**config.mk**
```make
export PLATFORM = ihp-sg13g2
export DESIGN_NAME = prco_debug_stepper_flat
export DESIGN_NICKNAME = d
export VERILOG_FILES = /design/src/rtl/prco_debug_stepper_if.sv /design/src/rtl/prco_debug_stepper.sv /design/src/flat_wrapper.sv
export SDC_FILE = /design/constraint.sdc
export NUM_CORES = 1
export LEC_CHECK = 0
export ABC_CLOCK_PERIOD_IN_PS = 1750
export BUFFER_PORTS_ARGS = -buffer_cell sg13g2_buf_2
export CORE_MARGIN = 35
export CORE_UTILIZATION = 40
export CTS_BUF_LIST = sg13g2_buf_4 sg13g2_buf_8
export DETAILED_ROUTE_END_ITERATION = 7
export PLACE_DENSITY = 0.68
export RECOVER_POWER = 25
export SLEW_MARGIN = 20
export SYNTH_ARGS = -nofsm -noshare
export SYNTH_HDL_FRONTEND = slang
export SYNTH_SLANG_ARGS = --single-unit
```
**constraint.sdc**
```tcl
create_clock -name i_clk -period 1.75 [get_ports i_clk]
set_input_delay 0.2625 -clock i_clk [delete_from_list [all_inputs] [get_ports i_clk]]
set_output_delay 0.2625 -clock i_clk [all_outputs]
set_load 0.1 [all_outputs]
```
**src/rtl/prco_debug_stepper_if.sv**
```systemverilog
// Core-facing step handshake: mode/step towards prco_core, debug byte and
// instruction-completion strobe back from it.
interface prco_debug_stepper_if;
  localparam int unsigned DBG_W = 8;

  logic             q_mode;
  logic             q_step;
  logic [DBG_W-1:0] i_debug;
  logic             i_debug_instr_clk;

  modport master (
    output q_mode,
    output q_step,
    input  i_debug,
    input  i_debug_instr_clk
  );

  modport slave (
    input  q_mode,
    input  q_step,
    output i_debug,
    output i_debug_instr_clk
  );
endinterface

```
**src/rtl/prco_debug_stepper.sv**
```systemverilog
// Front-panel single-step controller for prco_core: debounced button issues one
// step per press, completion strobes latch and count the core debug byte.
module prco_debug_stepper #(
  parameter int unsigned DEBOUNCE_CYCLES = 16,
  parameter int unsigned TIMEOUT_CYCLES  = 64
) (
  input  logic                  i_clk,
  input  logic                  i_reset,
  input  logic                  i_en,
  input  logic                  i_btn,
  input  logic                  i_run_sw,
  prco_debug_stepper_if.master  core,
  output logic                  q_busy,
  output logic [7:0]            q_last_debug,
  output logic [15:0]           q_step_count,
  output logic                  q_timeout
);
  localparam int unsigned DB_W  = $clog2(DEBOUNCE_CYCLES);
  localparam int unsigned TO_W  = $clog2(TIMEOUT_CYCLES);
  localparam int unsigned DBG_W = 8;
  localparam int unsigned CNT_W = 16;

  typedef enum logic [1:0] {S_IDLE, S_STEP, S_WAIT, S_RELEASE} state_t;

  state_t            state, next_state;
  logic              btn_meta, btn_s, run_meta, run_s;
  logic [1:0]        settle;
  logic [DB_W-1:0]   db_cnt;
  logic              btn_db, btn_db_d, press_q, armed;
  logic              dclk_r, dclk_r2, comp_q;
  logic [DBG_W-1:0]  dbg_r, dbg_q;
  logic [TO_W-1:0]   to_cnt;
  logic              mode_q, step_q;
  logic              mode_nxt, step_nxt, busy_nxt, capture, to_set, to_clr;

  assign core.q_mode = mode_q;
  assign core.q_step = step_q;

  // Two-flop synchronizers; settle marks when btn_s reflects the real pin.
  always_ff @(posedge i_clk or negedge i_reset) begin
    if (!i_reset) begin
      btn_meta <= 1'b0;
      btn_s    <= 1'b0;
      run_meta <= 1'b0;
      run_s    <= 1'b0;
      settle   <= 2'b00;
    end else begin
      btn_meta <= i_btn;
      btn_s    <= btn_meta;
      run_meta <= i_run_sw;
      run_s    <= run_meta;
      settle   <= {settle[0], 1'b1};
    end
  end

  // Debouncer and press detect; armed blocks a button held through reset.
  always_ff @(posedge i_clk or negedge i_reset) begin
    if (!i_reset) begin
      db_cnt   <= '0;
      btn_db   <= 1'b0;
      btn_db_d <= 1'b0;
      press_q  <= 1'b0;
      armed    <= 1'b0;
    end else begin
      if (btn_s != btn_db) begin
        if (db_cnt == DB_W'(DEBOUNCE_CYCLES - 1)) begin
          btn_db <= btn_s;
          db_cnt <= '0;
        end else begin
          db_cnt <= db_cnt + DB_W'(1);
        end
      end else begin
        db_cnt <= '0;
      end
      btn_db_d <= btn_db;
      press_q  <= armed & btn_db & ~btn_db_d;
      if (settle[1] && !btn_s) armed <= 1'b1;
    end
  end

  // Completion edge detect, debug byte pipelined alongside it.
  always_ff @(posedge i_clk or negedge i_reset) begin
    if (!i_reset) begin
      dclk_r  <= 1'b0;
      dclk_r2 <= 1'b0;
      comp_q  <= 1'b0;
      dbg_r   <= '0;
      dbg_q   <= '0;
    end else begin
      dclk_r  <= core.i_debug_instr_clk;
      dclk_r2 <= dclk_r;
      comp_q  <= dclk_r & ~dclk_r2;
      dbg_r   <= core.i_debug;
      dbg_q   <= dbg_r;
    end
  end

  always_ff @(posedge i_clk or negedge i_reset) begin
    if (!i_reset) state <= S_IDLE;
    else          state <= next_state;
  end

  always_comb begin
    next_state = state;
    case (state)
      S_IDLE:    if (mode_q && i_en && press_q) next_state = S_STEP;
      S_STEP:    next_state = S_WAIT;
      S_WAIT:    if (comp_q || (to_cnt == TO_W'(TIMEOUT_CYCLES - 1))) next_state = S_RELEASE;
      S_RELEASE: if (!btn_db) next_state = S_IDLE;
      default:   next_state = S_IDLE;
    endcase
  end

  // Completion beats timeout in WAIT; run-mode completions count from IDLE.
  always_comb begin
    step_nxt = 1'b0;
    busy_nxt = 1'b0;
    mode_nxt = mode_q;
    capture  = 1'b0;
    to_set   = 1'b0;
    to_clr   = 1'b0;
    step_nxt = (next_state == S_STEP);
    busy_nxt = (next_state != S_IDLE);
    case (state)
      S_IDLE: begin
        mode_nxt = ~run_s;
        capture  = comp_q & ~mode_q;
        to_clr   = (next_state == S_STEP);
      end
      S_WAIT: begin
        capture = comp_q;
        to_set  = ~comp_q & (next_state == S_RELEASE);
      end
      default: ;
    endcase
  end

  always_ff @(posedge i_clk or negedge i_reset) begin
    if (!i_reset) begin
      mode_q       <= 1'b1;
      step_q       <= 1'b0;
      q_busy       <= 1'b0;
      q_last_debug <= '0;
      q_step_count <= '0;
      q_timeout    <= 1'b0;
      to_cnt       <= '0;
    end else begin
      mode_q <= mode_nxt;
      step_q <= step_nxt;
      q_busy <= busy_nxt;
      if (capture) begin
        q_last_debug <= dbg_q;
        q_step_count <= q_step_count + CNT_W'(1);
      end
      if (to_clr)      q_timeout <= 1'b0;
      else if (to_set) q_timeout <= 1'b1;
      if (state == S_STEP)      to_cnt <= '0;
      else if (state == S_WAIT) to_cnt <= to_cnt + TO_W'(1);
    end
  end
endmodule

```
**src/flat_wrapper.sv**
```systemverilog
// flat-port wrapper written by rule: the top's interface ports become plain ports
module prco_debug_stepper_flat 
#(
  parameter int unsigned DEBOUNCE_CYCLES = 16,
  parameter int unsigned TIMEOUT_CYCLES  = 64
)
  (i_clk, i_reset, i_en, i_btn, i_run_sw, q_busy, q_last_debug, q_step_count, q_timeout, core_q_mode, core_q_step, core_i_debug, core_i_debug_instr_clk);
  prco_debug_stepper_if core_i ();
  input  logic i_clk;
  input  logic i_reset;
  input  logic i_en;
  input  logic i_btn;
  input  logic i_run_sw;
  output logic q_busy;
  output logic [7:0] q_last_debug;
  output logic [15:0] q_step_count;
  output logic q_timeout;
  output wire logic [$bits(core_i.q_mode)-1:0] core_q_mode;
  output wire logic [$bits(core_i.q_step)-1:0] core_q_step;
  input wire logic [$bits(core_i.i_debug)-1:0] core_i_debug;
  input wire logic [$bits(core_i.i_debug_instr_clk)-1:0] core_i_debug_instr_clk;
  assign core_q_mode = core_i.q_mode;
  assign core_q_step = core_i.q_step;
  assign core_i.i_debug = core_i_debug;
  assign core_i.i_debug_instr_clk = core_i_debug_instr_clk;
  prco_debug_stepper #(.DEBOUNCE_CYCLES(DEBOUNCE_CYCLES), .TIMEOUT_CYCLES(TIMEOUT_CYCLES)) u_core (.i_clk(i_clk), .i_reset(i_reset), .i_en(i_en), .i_btn(i_btn), .i_run_sw(i_run_sw), .core(core_i), .q_busy(q_busy), .q_last_debug(q_last_debug), .q_step_count(q_step_count), .q_timeout(q_timeout));
endmodule
```
==> qor.csv, run 1 <==
metric;value;unit
grt_overflow;0;
drt_pre_antenna_iters;4;
powerDensity;829;nW/um^2
wl_metal2;3.77;mm
p_seq_share;54.5;%
slew_violations;0;
fin_crit;1.20;ns
rsz0062_at_grt;no;
skew;0.00619;ns
ir_drop;11800;uV
cts_hold_buf;0;
numCtsBuffers;17;
dp_hpwl;5.44;mm
nets;286;
p_leak;364;nW
crit_path_end_kind;register;
p_clk_share;23.7;%
setup_viol_count_final;0;
gp_congestion;0.520;
status;finished with violations;
wl_metal4;20;um
drc;0;
drive_above_1_share;20.6;%
first_global_vias;1622;
cp.buffers_inverters;1;
wl_metal3;3.40;mm
combPwrFrac;21.7;%
drv_fanout;1;
track_usage;3.22;%
grt_max_degree;17;
dr_total_vias;1556;
htreeDepth;4;
drv_cap;0;
hold_class;input pin to register;
relSlewSlack;84.7;%
clock-sinks;69;
max_clock_freq;832;MHz
grt_pass1_wl;10.7;mm
crit_arrival;1.41;ns
die_w;178;um
viasPerCell;5.54;
violations;fanout limit;
core;11000;um^2
antenna_found_initial;0;
crit_fanout;8;
ys.warnings.count;1;
antennaDiodeCount;0;
required;1.96;ns
yosys_register_bits;69;
instances_no_fill;281;
synthesis.area;4640;um^2
fin_util;52.0;%
ys_seq_area_share;72.8;%
wl;7.19;mm
drt_iter0_drc;84;
nWellTaps;0;
avgSynthCellArea;24.3;um^2
die_h;178;um
hold_viol_final;0;
postCtsSetupBuffers;0;
cts.clk_slew.worst_paths;0.03;ns
intPower;3.41;mW
timing.final.crit_share;68.7;%
switching_share;27.9;%
root_buffer;buf_4;
cp_top_family;simple AND/OR/NAND/NOR gates;
ctsResizeCount;0;
start_util;42.3;%
crit_chain;nand2b_2 > nor2_1 > buf_1 > nand3_1 > xnor2_1;
cts_buffer_depth;2;
slowest_stage;dfrbpq_1;
cts_tree;built;
ant_nets;0;
num_rows;27;
clk_latency;0.33;ns
critPathMaxStageDelay;0.23;ns
setup_tns;0;ns
worst_slew_pin_slew;0.383;ns
postSynthCellCount;191;
power.switching;1.32;mW
io_pins;42;
routedWlPerCell;25.6;um
setup.worst_path.start_class;register;
die-area;31600;um^2
portBuffers;41;
area_growth;22.9;%
synthesis.nets;205;
dp_cells;243;
synth_cell_type_count;25;
critPathKind;register to register;
kinds of logic after synthesis:
family                 share of synthesized area [%]
flip-flops                                      72.8
AND/OR/NAND/NOR                                 12.4
AO/OA/AOI/OAI                                   4.10
XOR/XNOR                                        6.25
buffers and inverters                           1.17
multiplexers                                    3.13
other                                          0.156
final timing paths:
| path | start | endpoint | slack [ns] | depth (start not counted) |
|---|---|---|---|---|
| setup / recovery | u_core.state[0]$_DFF_PN0_ | u_core.q_step_count[2]$_DFFE_PN0P_ | 0.55 | 5 |
| hold / removal | core_i_debug[0] | u_core.dbg_r[0]$_DFF_PN0_ | 0.02 | 1 |
| setup reg to reg | u_core.state[0]$_DFF_PN0_ | u_core.q_step_count[2]$_DFFE_PN0P_ | 0.55 | 5 |
| hold reg to reg | u_core.dbg_r[3]$_DFF_PN0_ | u_core.dbg_q[3]$_DFF_PN0_ | 0.19 | 0 |
| max in group asynchronous | i_reset | u_core.q_step_count[1]$_DFFE_PN0P_ | 0.98 | 3 |
| min in group asynchronous | i_reset | u_core.q_busy$_DFF_PN0_ | 0.26 | 1 |
state kept, by name (all words and copies together), names as in the netlist, 2 cells and up:
signal	count
u_core.to_cnt	6
u_core.dbg_q	8
u_core.state	2
u_core.db_cnt	4
u_core.settle	2
u_core.dbg_r	8
u_core.q_step_count	16
u_core.q_last_debug	8
worst reg2reg max path, delay by kind of cell, from the launching register on:
family / cells / stage delay [ns]
and+or+nand+nor: 3 / 0.52
DFF: 1 / 0.23
buffers and inverters: 1 / 0.23
xor gates and xnor gates: 1 / 0.11
layer usage:
layer / vias up / GRT usage [%] / share of wire (%)
Metal3: 10 / 5.69 / 47
Metal5: - / 0 / 0
Metal4: 0 / 0 / 0.28
Metal1: 877 / - / -
Metal2: 669 / 7.34 / 52
area by class of cell:
type	instances	area, um^2
Timing Repair Buffer	65	633
Multi-Input combinational cell	112	1200
Inverter	6	32.7
Sequential cell	69	3380
Fill cell	602	5270
Clock inverter	11	59.9
Tie cell	1	7.26
Clock buffer	17	392
metrics by stage:
step                      hold WS, ns  cell area, um^2  setup WS (ns)  total power, mW
after floorplan                 0.184             4640          0.331             3.37
after global placement          0.184             5090          0.565             3.62
after detailed placement        0.184             5090          0.547             3.64
after CTS                     0.00344             5540          0.535             4.77
after global routing          0.00773             5700          0.410             4.91
final                          0.0235             5700          0.548             4.73
placed cells by master, fill, tap and decap left out, types with 12 or more instances in the layout:
cell and n:
buf_1 16, nand2_1 15, buf_8 16, buf_2 39
nor2_1 12, dfrbpq_1 69, inv_1 17, xnor2_1 15
nand3_1 12
cells in the mapped netlist (all sizes together):
library cell	number	area (um^2)
a22oi	1	10.8
a21o	2	25.4
nor4	2	32.7
nor2b	3	27.2
buf	3	21.8
nor2	12	87.1
nand2b	3	32.7
nand2	15	109
and2	3	27.2
tiehi	1	7.26
or2	1	9.07
nand3	12	109
a21oi	7	63.5
mux2	8	145
xor2	5	72.6
nand4	4	43.5
dfrbpq	69	3380
o21ai	10	90.7
and3	1	12.7
xnor2	15	218
and4	2	29.0
inv	6	32.7
nor3	6	54.4
power by group through the flow:
stage | Sequential, mW | Clock (mW) | Combinational (mW)
final | 2.58 | 1.12 | 1.03
after global routing | 2.61 | 1.21 | 1.09
after CTS | 2.58 | 1.15 | 1.04
after detailed placement | 2.60 | 0 | 1.04
after global placement | 2.60 | 0 | 1.03
after floorplan | 3.09 | 0 | 0.275
Power figures use the tool's default switching activity.
==> run 2, diff against run 1 <==
ABC_AREA = 1   (was not set)
ABC_CLOCK_PERIOD_IN_PS = 1000   (was 1750)
PLACE_DENSITY = 0.7   (was 0.68)
clock period = 1 ns   (was 1.75 ns; I/O delays follow)
==> qor.csv, run 2 <==
metric;value;unit
powerDensity;1430;nW/um^2
grt_max_degree;17;
whs_endpoint;u_core.core.q_step$_DFF_PN0_;
yosys_register_bits;69;
wl_metal2;4.22;mm
cts.clk_slew.worst_paths;0.03;ns
intPower;6.19;mW
num_rows;27;
first_global_vias;1861;
hp-start;i_en;
postSynthCellCount;194;
combPwrFrac;24.1;%
die_h;177;um
crit_path_end_kind;register;
reg2reg_depth;9;
cts_tree;built;
portBuffers;41;
hold_path_depth;3;
synthTopCellsByArea;dfrbpq_1 (74%), nand2_1 (3.8%), mux2_1 (3.6%);
grt_pass1_wl;11.9;mm
wl_metal3;3.45;mm
instances_no_fill;319;
critPathMaxStageDelay;0.19;ns
setup_tns;-1.66;ns
dp_cells;269;
wl_metal4;37;um
p_leak;345;nW
track_usage;3.50;%
synthesis.nets;208;
reg2reg_to;u_core.q_step_count[15]$_DFFE_PN0P_;
cp_top_family;simple AND/OR/NAND/NOR gates;
avgSynthCellArea;23.4;um^2
violations;fanout limit, setup timing;
layout_commonest_cell;dfrbpq_1;
ys_top_cells_by_count;dfrbpq_1 (69), nand2_1 (24), inv_1 (21), nor2_1 (14), mux2_1 (9);
drive_above_1_share;25.4;%
yosysMostFrequentCell;dfrbpq_1;
drv_fanout;1;
hold_viol_final;0;
nets;320;
synthesis.area;4540;um^2
critPathKind;register to register;
viasPerCell;5.25;
die_w;177;um
required;1.20;ns
synth.top_cell.area_share;74.4;%
crit_chain;inv_4 > nand2_2 > nor2_2 > nand3_1 > nor3_2 > nand4_1 > nor3_2 > nand4_1 > xnor2_1;
final_cell_mix;dfrbpq_1 (63), buf_1 (37), inv_1 (36), buf_2 (35), nand2_1 (22);
clock-sinks;69;
dp_hpwl;5.74;mm
crit_fanout;3;
worst_slew_pin_slew;0.230;ns
finalWorstSetupSlack;-0.298;ns
largest_reg_flops;16;
area_growth;32.4;%
power;8.58;mW
fin_crit;1.30;ns
switching_share;27.9;%
setup_viol_count_final;10;
root_buffer;buf_4;
grt_overflow;0;
clk_latency;0.32;ns
p_seq_share;52.4;%
regMostFlops;u_core.q_step_count;
slew_violations;0;
core;10800;um^2
drt_pre_antenna_iters;4;
dr_total_vias;1674;
antenna_found_initial;0;
p_clk_share;23.4;%
fin_util;55.6;%
rsz0062_at_grt;yes;
cp.buffers_inverters;1;
routedWlPerCell;24.1;um
status;finished with violations;
ir_drop;17800;uV
drt_iter0_drc;93;
setup.worst_path.start_class;register;
relSlewSlack;90.8;%
drv_cap;0;
max_clock_freq;771;MHz
gp_congestion;0.493;
antennaDiodeCount;0;
synthFlopType;dfrbpq_1;
timing.final.crit_share;130;%
slowest_stage;dfrbpq_2;
htreeDepth;4;
yosysTopAreaCell;dfrbpq_1;
crit_arrival;1.50;ns
skew;0.00405;ns
hold_class;input pin to register;
numCtsBuffers;17;
synth_cell_type_count;22;
nWellTaps;0;
wl;7.70;mm
io_pins;42;
ys_seq_area_share;74.4;%
ys.warnings.count;1;
die-area;31200;um^2
cts_buffer_depth;2;
ant_nets;0;
dpl_worst_slack;-0.335;ns
reg2reg_slack;-0.30;ns
drc;0;
start_util;42.0;%
reg2reg_from;u_core.state[0]$_DFF_PN0_;
power.switching;2.40;mW
-- run 2: repair_timing --
item / 4_1_cts / 5_1_grt
pin swaps: 4 / 1
hold buffers: 11 / 0
endpoints found under the hold margin: 11 / 0
setup endpoints to repair: 20 / 23
setup buffers: 13 / 3
cloned: 0 / 0
resized for setup: 10 / 16
-- run 2: worst max path at each step --
stage                     cells after the start                                   to  slack, ns                          startpoint
after global routing                          9  u_core.q_step_count[15]$_DFFE_PN0P_      -0.41           u_core.state[0]$_DFF_PN0_
final                                         9  u_core.q_step_count[15]$_DFFE_PN0P_      -0.30           u_core.state[0]$_DFF_PN0_
after CTS                                     8  u_core.q_step_count[12]$_DFFE_PN0P_      -0.28  u_core.q_step_count[1]$_DFFE_PN0P_
after floorplan                               8  u_core.q_step_count[14]$_DFFE_PN0P_      -0.52  u_core.q_step_count[2]$_DFFE_PN0P_
after global placement                        9  u_core.q_step_count[15]$_DFFE_PN0P_      -0.28           u_core.state[0]$_DFF_PN0_
after detailed placement                      9  u_core.q_step_count[12]$_DFFE_PN0P_      -0.33           u_core.state[0]$_DFF_PN0_
-- run 2: cell families after synthesis --
family | share of synthesized area, %
mux | 3.59
buf+inv | 2.92
compound gates | 2.88
simple gates | 12.9
flops | 74.4
xor+xnor | 3.19
other cells | 0.160
-- run 2: power groups by stage --
| stage | clock network (mW) | registers, mW | logic (mW) |
|---|---|---|---|
| 3_3_place_gp | 0 | 4.51 | 1.93 |
| 5_1_grt | 2.16 | 4.53 | 2.19 |
| 4_1_cts | 2.05 | 4.50 | 2.05 |
| 2_1_floorplan | 0 | 5.49 | 0.458 |
| 6_report | 2.01 | 4.50 | 2.07 |
| 3_5_place_dp | 0 | 4.53 | 1.95 |
-- run 2: area by class of cell --
class	count	area [um^2]
multi-input combinational	101	1060
clock inverter	15	81.6
sequential	69	3390
clock buffer	17	392
timing repair buffer	94	962
tie	1	7.26
inverter	22	125
fill	567	4810
-- run 2: stage by stage --
step | instance area [um^2] | hold WS, ns
final | 6010 | 0.0406
after global routing | 6010 | 0.0307
after CTS | 5990 | 0.0274
after detailed placement | 5210 | 0.184
after global placement | 5210 | 0.184
after floorplan | 4570 | 0.182
-- run 2: worst reg2reg max path: cells and delay by family (launching register included) --
kind          cells  stage delay, ns
simple gates      7            0.84
buf+inv           1            0.03
xor+xnor          1            0.12
flops             1            0.19
-- run 2: routing by layer --
layer | up-vias | track usage, % | share of wire [%]
Metal5 | - | 0 | 0
Metal4 | 0 | 0 | 0.48
Metal3 | 10 | 5.86 | 45
Metal2 | 739 | 8.40 | 55
Metal1 | 925 | - | -
